--- src/rtl/seg_scan_pkg.sv ---
// Shared constants and types for the four-digit seven-segment scan controller.
package seg_scan_pkg;

  // Active-low segment patterns that are not digit encodings
  localparam logic [6:0] SEG_BLANK = 7'h7F;
  localparam logic [6:0] SEG_DASH  = 7'h3F;

  // Bit positions inside the {g,f,e,d,c,b,a} segment vector
  localparam int SEG_A_BIT = 0;
  localparam int SEG_B_BIT = 1;
  localparam int SEG_C_BIT = 2;
  localparam int SEG_D_BIT = 3;
  localparam int SEG_E_BIT = 4;
  localparam int SEG_F_BIT = 5;
  localparam int SEG_G_BIT = 6;

  // Digit slot index, 0 = rightmost digit
  typedef logic [1:0] slot_t;

endpackage

--- src/rtl/bcd_to_seg7.sv ---
// BCD nibble to active-low seven-segment pattern; non-BCD nibbles show a dash.
module bcd_to_seg7
  import seg_scan_pkg::*;
(
  input  logic [3:0] i_nibble,
  output logic [6:0] o_seg
);

  // Table lookup of the segment pattern for one nibble
  always_comb begin
    o_seg = SEG_DASH;
    case (i_nibble)
      4'd0:    o_seg = 7'h40;
      4'd1:    o_seg = 7'h79;
      4'd2:    o_seg = 7'h24;
      4'd3:    o_seg = 7'h30;
      4'd4:    o_seg = 7'h19;
      4'd5:    o_seg = 7'h12;
      4'd6:    o_seg = 7'h02;
      4'd7:    o_seg = 7'h78;
      4'd8:    o_seg = 7'h00;
      4'd9:    o_seg = 7'h10;
      default: o_seg = SEG_DASH;
    endcase
  end

endmodule

--- src/rtl/seg_scan_ctrl.sv ---
// Four-digit seven-segment scan controller. New scores are held in a shadow
// register and copied to the displayed register only at the frame wrap.
// Optional feature macro: SEG_LEADING_ZERO_BLANK_EN (leading-zero blanking).
module seg_scan_ctrl
  import seg_scan_pkg::*;
#(
  parameter int TICK_DIV = 100000
) (
  input  logic        clk,
  input  logic        rst_n,
  input  logic        load_valid,
  output logic        load_ready,
  input  logic [15:0] digits_in,
  output logic [3:0]  an,
  output logic [6:0]  seg,
  output logic        dp,
  output logic        frame_start
);

  localparam int            PW       = $clog2(TICK_DIV);
  localparam logic [PW-1:0] PRE_TERM = PW'(TICK_DIV - 1);

  logic [PW-1:0] r_presc;
  slot_t         r_slot;
  logic [15:0]   r_active;
  logic [15:0]   r_shadow;
  logic          r_pending;
  logic [3:0]    r_an;
  logic [6:0]    r_seg;
  logic          r_dp;
  logic          r_frame_start;

  logic          w_tick;
  logic          w_wrap;
  logic          w_accept;
  logic [3:0]    w_nibble;
  logic [6:0]    w_seg_enc;
  logic [6:0]    w_seg_next;
  logic [3:0]    w_an_next;
  logic          w_dp_next;

  assign w_tick     = (r_presc == PRE_TERM);
  assign w_wrap     = w_tick & (r_slot == 2'd3);
  assign w_accept   = load_valid & ~r_pending;
  assign load_ready = ~r_pending;

  // Prescaler and digit slot counter
  always_ff @(posedge clk or negedge rst_n) begin
    if (!rst_n) begin
      r_presc <= '0;
      r_slot  <= 2'd0;
    end else if (w_tick) begin
      r_presc <= '0;
      r_slot  <= r_slot + 2'd1;
    end else begin
      r_presc <= r_presc + PW'(1);
    end
  end

  // Load handshake into the shadow register and transfer at the frame wrap
  always_ff @(posedge clk or negedge rst_n) begin
    if (!rst_n) begin
      r_shadow  <= 16'h0000;
      r_active  <= 16'h0000;
      r_pending <= 1'b0;
    end else begin
      if (w_wrap && r_pending) begin
        r_active <= r_shadow;
      end
      if (w_accept) begin
        // A load taken in the wrap cycle waits for the next wrap
        r_shadow  <= digits_in;
        r_pending <= 1'b1;
      end else if (w_wrap) begin
        r_pending <= 1'b0;
      end
    end
  end

  // Select the nibble and anode for the current slot
  always_comb begin
    w_nibble  = r_active[3:0];
    w_an_next = 4'b0001;
    case (r_slot)
      2'd0: begin w_nibble = r_active[3:0];   w_an_next = 4'b0001; end
      2'd1: begin w_nibble = r_active[7:4];   w_an_next = 4'b0010; end
      2'd2: begin w_nibble = r_active[11:8];  w_an_next = 4'b0100; end
      2'd3: begin w_nibble = r_active[15:12]; w_an_next = 4'b1000; end
      default: begin w_nibble = r_active[3:0]; w_an_next = 4'b0001; end
    endcase
  end

  bcd_to_seg7 u_enc (
    .i_nibble (w_nibble),
    .o_seg    (w_seg_enc)
  );

`ifdef SEG_LEADING_ZERO_BLANK_EN
  logic w_blank;

  // Blank a digit when it and every higher digit are zero; digit 0 always shows
  always_comb begin
    w_blank = 1'b0;
    case (r_slot)
      2'd3:    w_blank = (r_active[15:12] == 4'h0);
      2'd2:    w_blank = (r_active[15:8]  == 8'h00);
      2'd1:    w_blank = (r_active[15:4]  == 12'h000);
      default: w_blank = 1'b0;
    endcase
  end

  assign w_seg_next = w_blank ? SEG_BLANK : w_seg_enc;
`else
  assign w_seg_next = w_seg_enc;
`endif

  assign w_dp_next = (r_slot == 2'd1) ? 1'b0 : 1'b1;

  // Registered display outputs and frame pulse
  always_ff @(posedge clk or negedge rst_n) begin
    if (!rst_n) begin
      r_an          <= 4'b0000;
      r_seg         <= SEG_BLANK;
      r_dp          <= 1'b1;
      r_frame_start <= 1'b0;
    end else begin
      r_an          <= w_an_next;
      r_seg         <= w_seg_next;
      r_dp          <= w_dp_next;
      r_frame_start <= w_wrap;
    end
  end

  assign an          = r_an;
  assign seg         = r_seg;
  assign dp          = r_dp;
  assign frame_start = r_frame_start;

endmodule

--- config.mk ---
export PLATFORM = ihp-sg13g2
export DESIGN_NAME = seg_scan_ctrl
export DESIGN_NICKNAME = d
export VERILOG_FILES = /design/src/rtl/seg_scan_pkg.sv /design/src/rtl/bcd_to_seg7.sv /design/src/rtl/seg_scan_ctrl.sv
export SDC_FILE = /design/constraint.sdc
export NUM_CORES = 1
export LEC_CHECK = 0
export ABC_AREA = 0
export ABC_CLOCK_PERIOD_IN_PS = 1300
export BUFFER_PORTS_ARGS = -buffer_cell sg13g2_buf_2
export CORE_MARGIN = 17
export CORE_UTILIZATION = 42
export CTS_BUF_LIST = sg13g2_buf_16
export CTS_CLUSTER_SIZE = 5
export DETAILED_ROUTE_END_ITERATION = 6
export GPL_ROUTABILITY_DRIVEN = 0
export PLACE_DENSITY = 0.67
export SLEW_MARGIN = 25
export SYNTH_ARGS = -nofsm -noshare
export SYNTH_HDL_FRONTEND = slang
export SYNTH_HIERARCHICAL = 1
export SYNTH_SLANG_ARGS = --single-unit
--- constraint.sdc ---
create_clock -name clk -period 1.3 [get_ports clk]
set_clock_uncertainty 0.2 [all_clocks]
set_input_delay 0.13 -clock clk [delete_from_list [all_inputs] [get_ports clk]]
set_output_delay 0.13 -clock clk [all_outputs]
set_load 0.01 [all_outputs]
==> Flow_metrics.wiki, run 1 <==
{| class="wikitable"
! Metric !! Value
|-
| Hold path cells || 1
|-
| Count of max-cap constraint violations || 0
|-
| Area share of the largest cell type after synthesis || 0.626
|-
| Internal portion of total power || 4670 uW
|-
| Source of the worst hold timing path || r_shadow[12]
|-
| Number of nets in the layout || 364
|-
| Final Cycle Share || 1.09
|-
| Sequential share of the synthesized area || 0.626
|-
| Vias in the first global route || 1954
|-
| Total Metal4 wirelength after detailed routing || 86 um
|-
| Setup repair after global routing missed its margin || true
|-
| Clock share of power || 0.485
|-
| Warning count from the yosys run || 4
|-
| TritonCTS clock tree || done
|-
| Worst reg2reg path depth || 5
|-
| Number of library cell types mapped by synthesis || 29
|-
| Antenna Nets Post-Route || 0
|-
| Cts bufs inserted || 17
|-
| Switching Share || 0.141
|-
| Cell row count || 28
|-
| GR Overflow Total || 0
|-
| Number of pins exceeding their max-slew limit in the final report || 0
|-
| Metal3 track utilization from global routing || 0.0842
|-
| Post-synthesis area per instance || 23.6 um2
|-
| Count of antenna diodes in the layout || 0
|-
| I/O Pins || 33
|-
| Area growth from synthesis to final layout || 37.9%
|-
| Cell chosen for the clock root || sg13g2_buf_16
|-
| Routed length per instance || 20.5 um
|-
| Max-fanout violation count || 1
|-
| Clock slew at reported path FFs || 0.02 ns
|-
| Maximum fanout count along the critical path || 4
|-
| CTS sink cnt || 65
|-
| Cell type contributing the most total cell area after synthesis || sg13g2_dfrbpq_1
|-
| Layout fillers || 562
|-
| Synth Register Bits || 65
|-
| Cell types with the largest area share after synthesis || sg13g2_dfrbpq_1, sg13g2_mux2_1, sg13g2_xnor2_1
|-
| Kind of end point of the critical path || flop
|-
| Sequential cell fraction of total power || 0.496
|-
| Ratio of cells with drive above 1 in the final layout || 0.254
|-
| Tot GR Track Use || 0.0514
|-
| Worst reg2reg path endpoint || r_active[14]
|-
| Die Y || 144 um
|-
| Violations in the final reports || max-fanout violations, negative setup slack
|-
| Rel. slew slack || 0.913
|-
| Worst R2R Setup Slack || -0.11 ns
|-
| Global-route wire length before repair || 11800 um
|-
| GRT Metal4 Usage || 0
|-
| Worst-case clock buffer depth || 2
|-
| Layer carrying the most global-route usage || Metal2
|-
| Tapcells inserted || 0
|-
| Crit Path Category || flop to flop
|-
| Worst Setup Slack post-DPL || -0.155 ns
|-
| Share of power burned in combinational logic || 0.019
|-
| Maximum level of the CTS H-tree || 4
|-
| Instance count of the mapped netlist || 215
|-
| Std-Cell Core Area || 0.0116 mm2
|-
| Highest ir drop seen on vdd || 13.7 mV
|-
| Violation count after the first detailed-routing iteration || 89
|-
| Peak clock frequency supported by timing || 709 MHz
|-
| Arrival @ worst endpoint || 1.30 ns
|-
| P_sw || 763 uW
|-
| Critical path required time || 1.19 ns
|-
| Number of iterations in the first detailed-routing pass || 4
|-
| Hold endpoint || r_active[12]
|-
| Number of antenna violations at the first check in global routing || 0
|-
| Combined area of all synthesized cells || 0.00508 mm2
|-
| Die boundary width || 144 um
|-
| Detail Placement HPWL || 5090 um
|-
| Hold violation count in the final report || 0
|-
| Mean number of vias per cell || 5.20
|-
| Total via count after detailed routing || 1860
|-
| Post-layout total power || 5430 uW
|-
| Total wire length after detailed routing || 7360 um
|-
| Clock latency on the worst-skew pair || 0.21 ns
|-
| Number of buffers added on ports || 32
|-
| Setup ws final || -0.111 ns
|-
| Die Area || 0.0207 mm2
|-
| DR DRC count || 0
|-
| Metal3 WL post-DR || 3240 um
|-
| Metal2 layer usage reported by global route || 0.126
|-
| Post-route core utilization || 0.605
|-
| Pin slew with the least headroom to its limit || 0.219 ns
|-
| Areal power density over the cells || 774 mW/mm2
|-
| R2R Path Start || r_presc[14]
|-
| Metal2 routed wirelength after detailed routing || 4030 um
|-
| Leakage power || 0.345 uW
|-
| Shortest clock period the worst path allows after layout || 1.41 ns
|-
| Sort of element at the start of the critical path || flop
|-
| Worst min-delay path category || flop to flop
|-
| Synthesized net count || 234
|-
| Result of the run || finished, violations left
|-
| Number of setup violations in the final report || 21
|-
| Starting utilization of the core area || 0.439
|-
| Maximum number of pins on one net before global-route repair || 17
|}
## metal layers
metal   vias up  share of wire
Metal1     1062              -
Metal3       16           0.44
Metal5        -              0
Metal2      782           0.55
Metal4        0          0.012
## critical path, stage by stage (launching register included)
cell and delay, ns:
sg13g2_dfrbpq_2 0.18, sg13g2_or4_1 0.21, sg13g2_nor4_2 0.17, sg13g2_and4_2 0.24
sg13g2_buf_2 0.12, sg13g2_mux2_2 0.18
## cell usage in the layout (no fill, tap or decap), types with 4 or more instances in the layout
cell type,n
sg13g2_and2_1,4
sg13g2_inv_1,38
sg13g2_mux2_1,25
sg13g2_buf_1,48
sg13g2_nand3_1,8
sg13g2_nand2_1,8
sg13g2_dfrbpq_1,62
sg13g2_buf_8,4
sg13g2_nor2_1,8
sg13g2_mux4_1,4
sg13g2_o21ai_1,4
sg13g2_mux2_2,7
sg13g2_nor2b_1,4
sg13g2_buf_16,17
sg13g2_xnor2_1,14
sg13g2_nand4_1,5
sg13g2_buf_2,47
sg13g2_dlygate4sd3_1,18
## through the flow
step           cell area [um2]  hold slack, ns  instances  setup TNS [ns]
4_1_cts                   6840           0.120        345           -2.02
3_5_place_dp              5670           0.106        294           -2.05
2_1_floorplan             5090          0.0270        215           -1.19
5_1_grt                   7010           0.129        358           -3.60
3_3_place_gp              5670           0.108        294           -1.80
6_report                  7010           0.114        358           -1.48
## worst max-delay path by stage
stage | start | end | slack, ns
after floorplan | r_presc[14] | r_active[10] | -0.1
after global placement | r_presc[14] | r_active[4] | -0.14
after detailed placement | r_presc[14] | r_active[15] | -0.16
after CTS | r_presc[14] | r_active[3] | -0.16
after global routing | r_presc[6] | r_active[3] | -0.21
final | r_presc[14] | r_active[14] | -0.11
## cell type report
type / instances / area (um2) / share of cell area
clock inverters: 15 / 81.6 / 0.0116
multi-input cells: 120 / 1670 / 0.238
inverters: 23 / 125 / 0.0179
flip-flops and latches: 65 / 3190 / 0.455
clock buffers: 17 / 771 / 0.110
repair buffers: 118 / 1180 / 0.168
## logic make-up (layout without fill, tap and decap cells)
kind of cell           count (synthesis)  in the layout  synth area share
buffers and inverters                 30            173            0.0550
AO/OA/AOI/OAI                         11             11            0.0210
flip-flops                            65             65             0.626
XOR/XNOR                              17             17            0.0485
multiplexers                          36             36             0.147
AND/OR/NAND/NOR                       56             56             0.102
## state kept, by name, indices dropped and copies added, names as in the netlist
name	flops
an	4
dp	1
frame_start	1
r_active	16
r_pending	1
r_presc	17
r_shadow	16
r_slot	2
seg	7
## Yosys cell counts (all sizes together)
master,count
nor4,2
mux2,32
nand2b,3
nor2,11
a22oi,2
or2,3
nand3,8
nor3,3
xor2,3
and4,1
and2,5
or3,1
inv,23
nand4,5
buf,7
or4,2
dfrbpq,65
nand2,8
a21oi,4
o21ai,4
mux4,4
a21o,1
xnor2,14
nor2b,4
## power by group through the flow
stage               Combinational (uW)  Clock [uW]  Sequential [uW]
floorplan                         12.5           0             2710
global placement                  65.6           0             2710
detailed placement                67.3           0             2710
CTS                                100        2680             2690
global route                       110        2760             2700
finish                             101        2630             2690
## what timing repair did
item | 4_1_cts | 5_1_grt
setup buffers | 1 | 13
pin swaps | 1 | 12
endpoints found under the hold margin | 21 | 0
hold buffers | 18 | 0
endpoints found under the setup margin | 21 | 41
gates resized for setup | 6 | 18
Power figures use the tool's default switching activity.
==> run 2, diff against run 1 <==
--- a/config.mk
+++ b/config.mk
@@ -14,7 +14,7 @@
 export CTS_CLUSTER_SIZE = 5
 export DETAILED_ROUTE_END_ITERATION = 6
 export GPL_ROUTABILITY_DRIVEN = 0
-export PLACE_DENSITY = 0.67
+export PLACE_DENSITY_LB_ADDON = 0.12
 export SLEW_MARGIN = 25
 export SYNTH_ARGS = -nofsm -noshare
 export SYNTH_HDL_FRONTEND = slang
==> constraint.sdc (replaced) <==
create_clock -name clk -period 1.3 [get_ports clk]
set_clock_uncertainty 0.2 [all_clocks]
set_input_delay 0.065 -clock clk [delete_from_list [all_inputs] [get_ports clk]]
set_output_delay 0.065 -clock clk [all_outputs]
set_load 0.01 [all_outputs]
==> Flow_metrics.wiki, run 2 (synthesis results as in run 1) <==
{| class="wikitable"
! Metric !! Value
|-
| Clock slew at reported path FFs || 0.02 ns (about the same)
|-
| Shortest clock period the worst path allows after layout || 1.44 ns (was 1.41 ns)
|-
| Worst-case clock buffer depth || 2 (unchanged)
|-
| Number of iterations in the first detailed-routing pass || 4 (unchanged)
|-
| Vias in the first global route || 1995 (was 1954)
|-
| Flip-flop count of the largest register, all copies and words added || 17 (unchanged)
|-
| Violations in the final reports || max-fanout violations, negative setup slack (unchanged)
|-
| Die Y || 144 um (unchanged)
|-
| Starting utilization of the core area || 0.439 (unchanged)
|-
| Routed length per instance || 20.9 um (was 20.5 um)
|-
| Setup ws final || -0.140 ns (was -0.111 ns)
|-
| Cts bufs inserted || 17 (unchanged)
|-
| GR Overflow Total || 0 (unchanged)
|-
| Areal power density over the cells || 783 mW/mm2 (was 774 mW/mm2)
|-
| Total cell area at the placement stage || 0.00565 mm2 (was 0.00567 mm2)
|-
| Source of the worst hold timing path || r_slot[0] (was r_shadow[12])
|-
| Worst min-delay path category || flop to flop (unchanged)
|-
| Rel. slew slack || 0.918 (was 0.913)
|-
| Result of the run || finished, violations left (unchanged)
|-
| Critical path required time || 1.19 ns (about the same)
|-
| Tot GR Track Use || 0.0535 (was 0.0514)
|-
| Leading cell type in the layout, fill and taps excluded || sg13g2_dfrbpq_1 (unchanged)
|-
| Maximum fanout count along the critical path || 8 (was 4)
|-
| Hold path cells || 1 (unchanged)
|-
| Die Area || 0.0207 mm2 (unchanged)
|-
| Leakage power || 0.352 uW (was 0.345 uW)
|-
| Register with the highest flop count || r_presc (unchanged)
|-
| Maximum level of the CTS H-tree || 4 (unchanged)
|-
| Crit Path Category || flop to flop (unchanged)
|-
| Number of nets in the layout || 351 (was 364)
|-
| Total via count after detailed routing || 1789 (was 1860)
|-
| Number of antenna violations at the first check in global routing || 0 (unchanged)
|-
| Sort of element at the start of the critical path || flop (unchanged)
|-
| I/O Pins || 33 (unchanged)
|-
| Number of pins exceeding their max-slew limit in the final report || 0 (unchanged)
|-
| Setup repair after global routing missed its margin || true (unchanged)
|-
| Kind of end point of the critical path || flop (unchanged)
|-
| Std-Cell Core Area || 0.0116 mm2 (unchanged)
|-
| Cell row count || 28 (unchanged)
|-
| Pin slew with the least headroom to its limit || 0.206 ns (was 0.219 ns)
|-
| Tapcells inserted || 0 (unchanged)
|-
| Antenna Nets Post-Route || 0 (unchanged)
|-
| TritonCTS clock tree || done (unchanged)
|-
| Cell chosen for the clock root || sg13g2_buf_16 (unchanged)
|-
| Hold violation count in the final report || 0 (unchanged)
|-
| Source of the critical timing path || r_presc[5] (was r_presc[14])
|-
| Global-route wire length before repair || 12400 um (was 11800 um)
|-
| R2R Path Start || r_presc[5] (was r_presc[14])
|-
| Peak clock frequency supported by timing || 694 MHz (was 709 MHz)
|-
| Number of setup violations in the final report || 17 (was 21)
|-
| Clock latency on the worst-skew pair || 0.21 ns (about the same)
|-
| DR DRC count || 0 (unchanged)
|-
| Count of max-cap constraint violations || 0 (unchanged)
|-
| Registers with the most flip-flops || r_presc: 17 flops, r_active: 16 flops, r_shadow: 16 flops (unchanged)
|-
| Count of antenna diodes in the layout || 0 (unchanged)
|-
| Die boundary width || 144 um (unchanged)
|-
| Area growth from synthesis to final layout || 36.4% (was 37.9%)
|-
| Final std cell area, no fill || 0.00694 mm2 (was 0.00701 mm2)
|-
| CTS sink cnt || 65 (unchanged)
|-
| Ratio of cells with drive above 1 in the final layout || 0.243 (was 0.254)
|-
| Violation count after the first detailed-routing iteration || 74 (was 89)
|-
| Final Cycle Share || 1.11 (was 1.09)
|-
| Max-fanout violation count || 1 (unchanged)
|-
| Total wire length after detailed routing || 7190 um (was 7360 um)
|-
| Worst Setup Slack post-DPL || -0.127 ns (was -0.155 ns)
|-
| Detail Placement HPWL || 5150 um (was 5090 um)
|-
| Mean number of vias per cell || 5.19 (was 5.20)
|-
| Commonest cells after routing, fill and taps aside || sg13g2_dfrbpq_1, sg13g2_buf_2, sg13g2_buf_1 (was sg13g2_dfrbpq_1, sg13g2_buf_1, sg13g2_buf_2)
|-
| Highest ir drop seen on vdd || 24.6 mV (was 13.7 mV)
|-
| Number of buffers added on ports || 32 (unchanged)
|-
| Maximum number of pins on one net before global-route repair || 17 (unchanged)
|-
| Worst reg2reg path depth || 5 (unchanged)
|-
| Arrival @ worst endpoint || 1.33 ns (was 1.30 ns)
|}
## run 2: changes by cell type in the layout (fill, tap and decap cells not counted), sizes merged
cell / change
buf: -13
## run 2: worst max-delay path, stage by stage, from the launching register on
cell and delay [ns]:
sg13g2_dfrbpq_1 0.17, sg13g2_or4_1 0.21, sg13g2_nor4_2 0.17, sg13g2_and4_2 0.28
sg13g2_buf_8 0.11, sg13g2_mux2_2 0.17
## run 2: power breakdown
part	switching [uW]	internal, uW	total [uW]
Combinational	37.1	59.9	97.1
Clock	723	1920	2640
Sequential	9.07	2690	2700
## run 2: per-stage QoR
stage	hold WS (ns)	std cells	utilization	total power (uW)	TNS, ns
detailed placement	0.0540	288	0.488	2780	-1.54
floorplan	-0.0380	215	-	2720	-1.19
global placement	0.0533	288	0.488	2780	-1.44
finish	0.0789	345	0.599	5430	-2.02
CTS	0.112	338	0.588	5470	-1.54
global route	0.0925	345	0.599	5570	-3.04
## run 2: repair_timing
action / in CTS / in global routing
pin swaps: 0 / 8
setup buffers: 0 / 7
setup endpoints to repair: 19 / 31
hold buffers: 18 / 0
hold endpoints to repair: 23 / 0
gates resized for setup: 3 / 14
## run 2: worst paths after layout
path                           endpoint  slack (ns)
max                        r_active[14]       -0.14
min                               an[2]        0.08
max reg2reg                r_active[14]       -0.14
min reg2reg                       an[2]        0.08
max in group asynchronous         an[0]        0.29
min in group asynchronous   r_shadow[6]        0.22
## run 2: routing by layer
layer   global-route usage  wire, um  up-vias
Metal3              0.0866      3210        4
Metal5                   0         0        -
Metal1                   -         -     1040
Metal4                   0        26        0
Metal2               0.133      3960      745
## run 2: cell type report
| type | count | area [um2] |
|---|---|---|
| timing repair buffer | 105 | 1120 |
| sequential | 65 | 3190 |
| clock buffer | 17 | 771 |
| multi-input combinational | 120 | 1650 |
| fill | 572 | 4650 |
| inverter | 23 | 125 |
| clock inverter | 15 | 81.6 |
==> run 3, diff against run 2 <==
--- a/config.mk
+++ b/config.mk
@@ -14,8 +14,8 @@
 export CTS_CLUSTER_SIZE = 5
 export DETAILED_ROUTE_END_ITERATION = 6
 export GPL_ROUTABILITY_DRIVEN = 0
-export PLACE_DENSITY_LB_ADDON = 0.12
-export SLEW_MARGIN = 25
+export PLACE_DENSITY = 0.71
+export SLEW_MARGIN = 20
 export SYNTH_ARGS = -nofsm -noshare
 export SYNTH_HDL_FRONTEND = slang
 export SYNTH_HIERARCHICAL = 1
==> Flow_metrics.wiki, run 3 (synthesis results as in run 1) <==
{| class="wikitable"
! Metric !! Value
|-
| Kind of end point of the critical path || flop (unchanged)
|-
| Commonest cells after routing, fill and taps aside || sg13g2_dfrbpq_1, sg13g2_buf_2, sg13g2_inv_1 (was sg13g2_dfrbpq_1, sg13g2_buf_2, sg13g2_buf_1)
|-
| Number of setup violations in the final report || 16 (was 17)
|-
| Area growth from synthesis to final layout || 35.6% (was 36.4%)
|-
| Arrival @ worst endpoint || 1.33 ns (about the same)
|-
| Total wire length after detailed routing || 7480 um (was 7190 um)
|-
| Total Metal4 wirelength after detailed routing || 65 um (was 26 um)
|-
| Cell chosen for the clock root || sg13g2_buf_16 (unchanged)
|-
| Post-route core utilization || 0.595 (was 0.599)
|-
| Die boundary width || 144 um (unchanged)
|-
| Critical path required time || 1.19 ns (about the same)
|-
| Maximum number of pins on one net before global-route repair || 17 (unchanged)
|-
| Post-layout total power || 5440 uW (was 5430 uW)
|-
| Total via count after detailed routing || 1811 (was 1789)
|-
| Setup repair after global routing missed its margin || true (unchanged)
|-
| Count of max-cap constraint violations || 0 (unchanged)
|-
| Flip-flop count of the largest register, all copies and words added || 17 (unchanged)
|-
| Result of the run || finished, violations left (unchanged)
|-
| Clock latency on the worst-skew pair || 0.22 ns (was 0.21 ns)
|-
| Final Cycle Share || 1.11 (about the same)
|-
| Leakage power || 0.354 uW (was 0.352 uW)
|-
| TritonCTS clock tree || done (unchanged)
|-
| Std-Cell Core Area || 0.0116 mm2 (unchanged)
|-
| R2R Path Start || r_presc[14] (was r_presc[5])
|-
| Worst Setup Slack post-DPL || -0.130 ns (was -0.127 ns)
|-
| GR Overflow Total || 0 (unchanged)
|-
| Pin slew with the least headroom to its limit || 0.261 ns (was 0.206 ns)
|-
| Violations in the final reports || max-fanout violations, negative setup slack (unchanged)
|-
| Starting utilization of the core area || 0.439 (unchanged)
|-
| Ratio of cells with drive above 1 in the final layout || 0.251 (was 0.243)
|-
| Global-route wire length before repair || 12100 um (was 12400 um)
|-
| Leading cell type in the layout, fill and taps excluded || sg13g2_dfrbpq_1 (unchanged)
|-
| Shortest clock period the worst path allows after layout || 1.44 ns (about the same)
|-
| Metal3 WL post-DR || 3090 um (was 3210 um)
|-
| Maximum level of the CTS H-tree || 4 (unchanged)
|-
| Worst R2R Setup Slack || -0.14 ns (about the same)
|-
| Layout fillers || 569 (was 572)
|-
| Clock slew at reported path FFs || 0.02 ns (about the same)
|-
| Metal2 routed wirelength after detailed routing || 4320 um (was 3960 um)
|-
| Number of buffers added on ports || 32 (unchanged)
|-
| Crit Path Category || flop to flop (unchanged)
|-
| Die Area || 0.0207 mm2 (unchanged)
|-
| Vias in the first global route || 1918 (was 1995)
|-
| Mean number of vias per cell || 5.30 (was 5.19)
|-
| Maximum fanout count along the critical path || 4 (was 8)
|-
| Rel. slew slack || 0.896 (was 0.918)
|-
| Count of antenna diodes in the layout || 0 (unchanged)
|-
| Tapcells inserted || 0 (unchanged)
|-
| Cell row count || 28 (unchanged)
|-
| Violation count after the first detailed-routing iteration || 55 (was 74)
|-
| Registers with the most flip-flops || r_presc: 17 flops, r_active: 16 flops, r_shadow: 16 flops (unchanged)
|-
| Hold violation count in the final report || 0 (unchanged)
|-
| Cts bufs inserted || 17 (unchanged)
|-
| Highest ir drop seen on vdd || 7.35 mV (was 24.6 mV)
|-
| Peak clock frequency supported by timing || 695 MHz (was 694 MHz)
|-
| Number of antenna violations at the first check in global routing || 0 (unchanged)
|-
| CTS sink cnt || 65 (unchanged)
|-
| Tot GR Track Use || 0.0534 (was 0.0535)
|-
| Source of the critical timing path || r_presc[14] (was r_presc[5])
|-
| DR DRC count || 0 (unchanged)
|-
| Detail Placement HPWL || 5200 um (was 5150 um)
|-
| Worst reg2reg path depth || 5 (unchanged)
|-
| Number of nets in the layout || 348 (was 351)
|-
| Worst reg2reg path endpoint || r_active[14] (unchanged)
|-
| Die Y || 144 um (unchanged)
|-
| Worst min-delay path category || input pin to flop (was flop to flop)
|-
| Antenna Nets Post-Route || 0 (unchanged)
|-
| Sort of element at the start of the critical path || flop (unchanged)
|-
| Worst-case clock buffer depth || 2 (unchanged)
|-
| Areal power density over the cells || 788 mW/mm2 (was 783 mW/mm2)
|-
| Number of iterations in the first detailed-routing pass || 4 (unchanged)
|-
| I/O Pins || 33 (unchanged)
|-
| Final sum of negative setup slack || -1.66 ns (was -2.02 ns)
|-
| Max-fanout violation count || 1 (unchanged)
|-
| Routed length per instance || 21.9 um (was 20.9 um)
|-
| Setup ws final || -0.139 ns (was -0.140 ns)
|-
| Critical path capture point || r_active[14] (unchanged)
|-
| Number of pins exceeding their max-slew limit in the final report || 0 (unchanged)
|-
| Register with the highest flop count || r_presc (unchanged)
|}
[run 3: cell types whose count changed in the layout (fill, tap and decap cells not counted)]
| cell | previous run | this run |
|---|---|---|
| sg13g2_buf_4 | 1 | 0 |
| sg13g2_buf_2 | 40 | 45 |
| sg13g2_dfrbpq_1 | 61 | 63 |
| sg13g2_nand2_1 | 8 | 6 |
| sg13g2_nor4_2 | 2 | 1 |
| sg13g2_and2_1 | 4 | 5 |
| sg13g2_dfrbpq_2 | 4 | 2 |
| sg13g2_nand2_2 | 0 | 2 |
| sg13g2_buf_8 | 7 | 6 |
| sg13g2_and2_2 | 1 | 0 |
| sg13g2_nor2b_2 | 0 | 1 |
| sg13g2_nor2b_1 | 4 | 3 |
| sg13g2_buf_1 | 39 | 33 |
| sg13g2_nor4_1 | 0 | 1 |
[run 3: worst max-delay path, cell delays in order (launching register included)]
cell and delay (ns):
sg13g2_dfrbpq_2 0.18, sg13g2_or4_1 0.21, sg13g2_nor4_2 0.16, sg13g2_and4_2 0.25, sg13g2_buf_2 0.13, sg13g2_mux2_2 0.18
[run 3: layer usage]
| metal | track usage | share of wire |
|---|---|---|
| Metal5 | 0 | 0 |
| Metal4 | 0 | 0.0087 |
| Metal3 | 0.0773 | 0.41 |
| Metal2 | 0.145 | 0.58 |
[run 3: area by class of cell]
type | count | area (um2) | area share
Sequential cell | 65 | 3190 | 0.462
Multi-Input combinational cell | 120 | 1650 | 0.239
Timing Repair Buffer | 102 | 1080 | 0.157
Clock buffer | 17 | 771 | 0.112
Inverter | 23 | 125 | 0.0182
Clock inverter | 15 | 81.6 | 0.0118
[run 3: timing repair]
item,in CTS,in global routing
hold endpoints to repair,20,0
hold buffers,18,0
setup buffers,2,3
gates cloned,0,0
pin swaps,1,4
gates resized for setup,4,12
setup endpoints to repair,21,31
[run 3: how the worst min path moves through the flow]
stage            startpoint     endpoint  slack (ns)  depth (start not counted)
2_1_floorplan         rst_n        an[0]       -0.04                          0
3_3_place_gp   digits_in[5]  r_shadow[5]        0.05                          2
3_5_place_dp   digits_in[7]  r_shadow[7]        0.05                          2
4_1_cts          load_valid  r_shadow[3]        0.05                          4
5_1_grt          load_valid  r_shadow[3]        0.06                          4
6_report         load_valid  r_shadow[3]        0.05                          4
[run 3: where the power goes]
| group | total (uW) | switching (uW) | internal (uW) |
|---|---|---|---|
| Clock | 2640 | 727 | 1920 |
| Sequential | 2690 | 8.95 | 2690 |
| Combinational | 96.7 | 37.3 | 59.3 |
| Total | 5440 | 774 | 4660 |
[run 3: per-stage QoR]
stage,instance area [um2],cells,hold slack [ns]
floorplan,5090,215,-0.0380
global placement,5640,287,0.0542
detailed placement,5640,287,0.0542
finish,6890,342,0.0519
global route,6890,342,0.0626
CTS,6810,339,0.0481
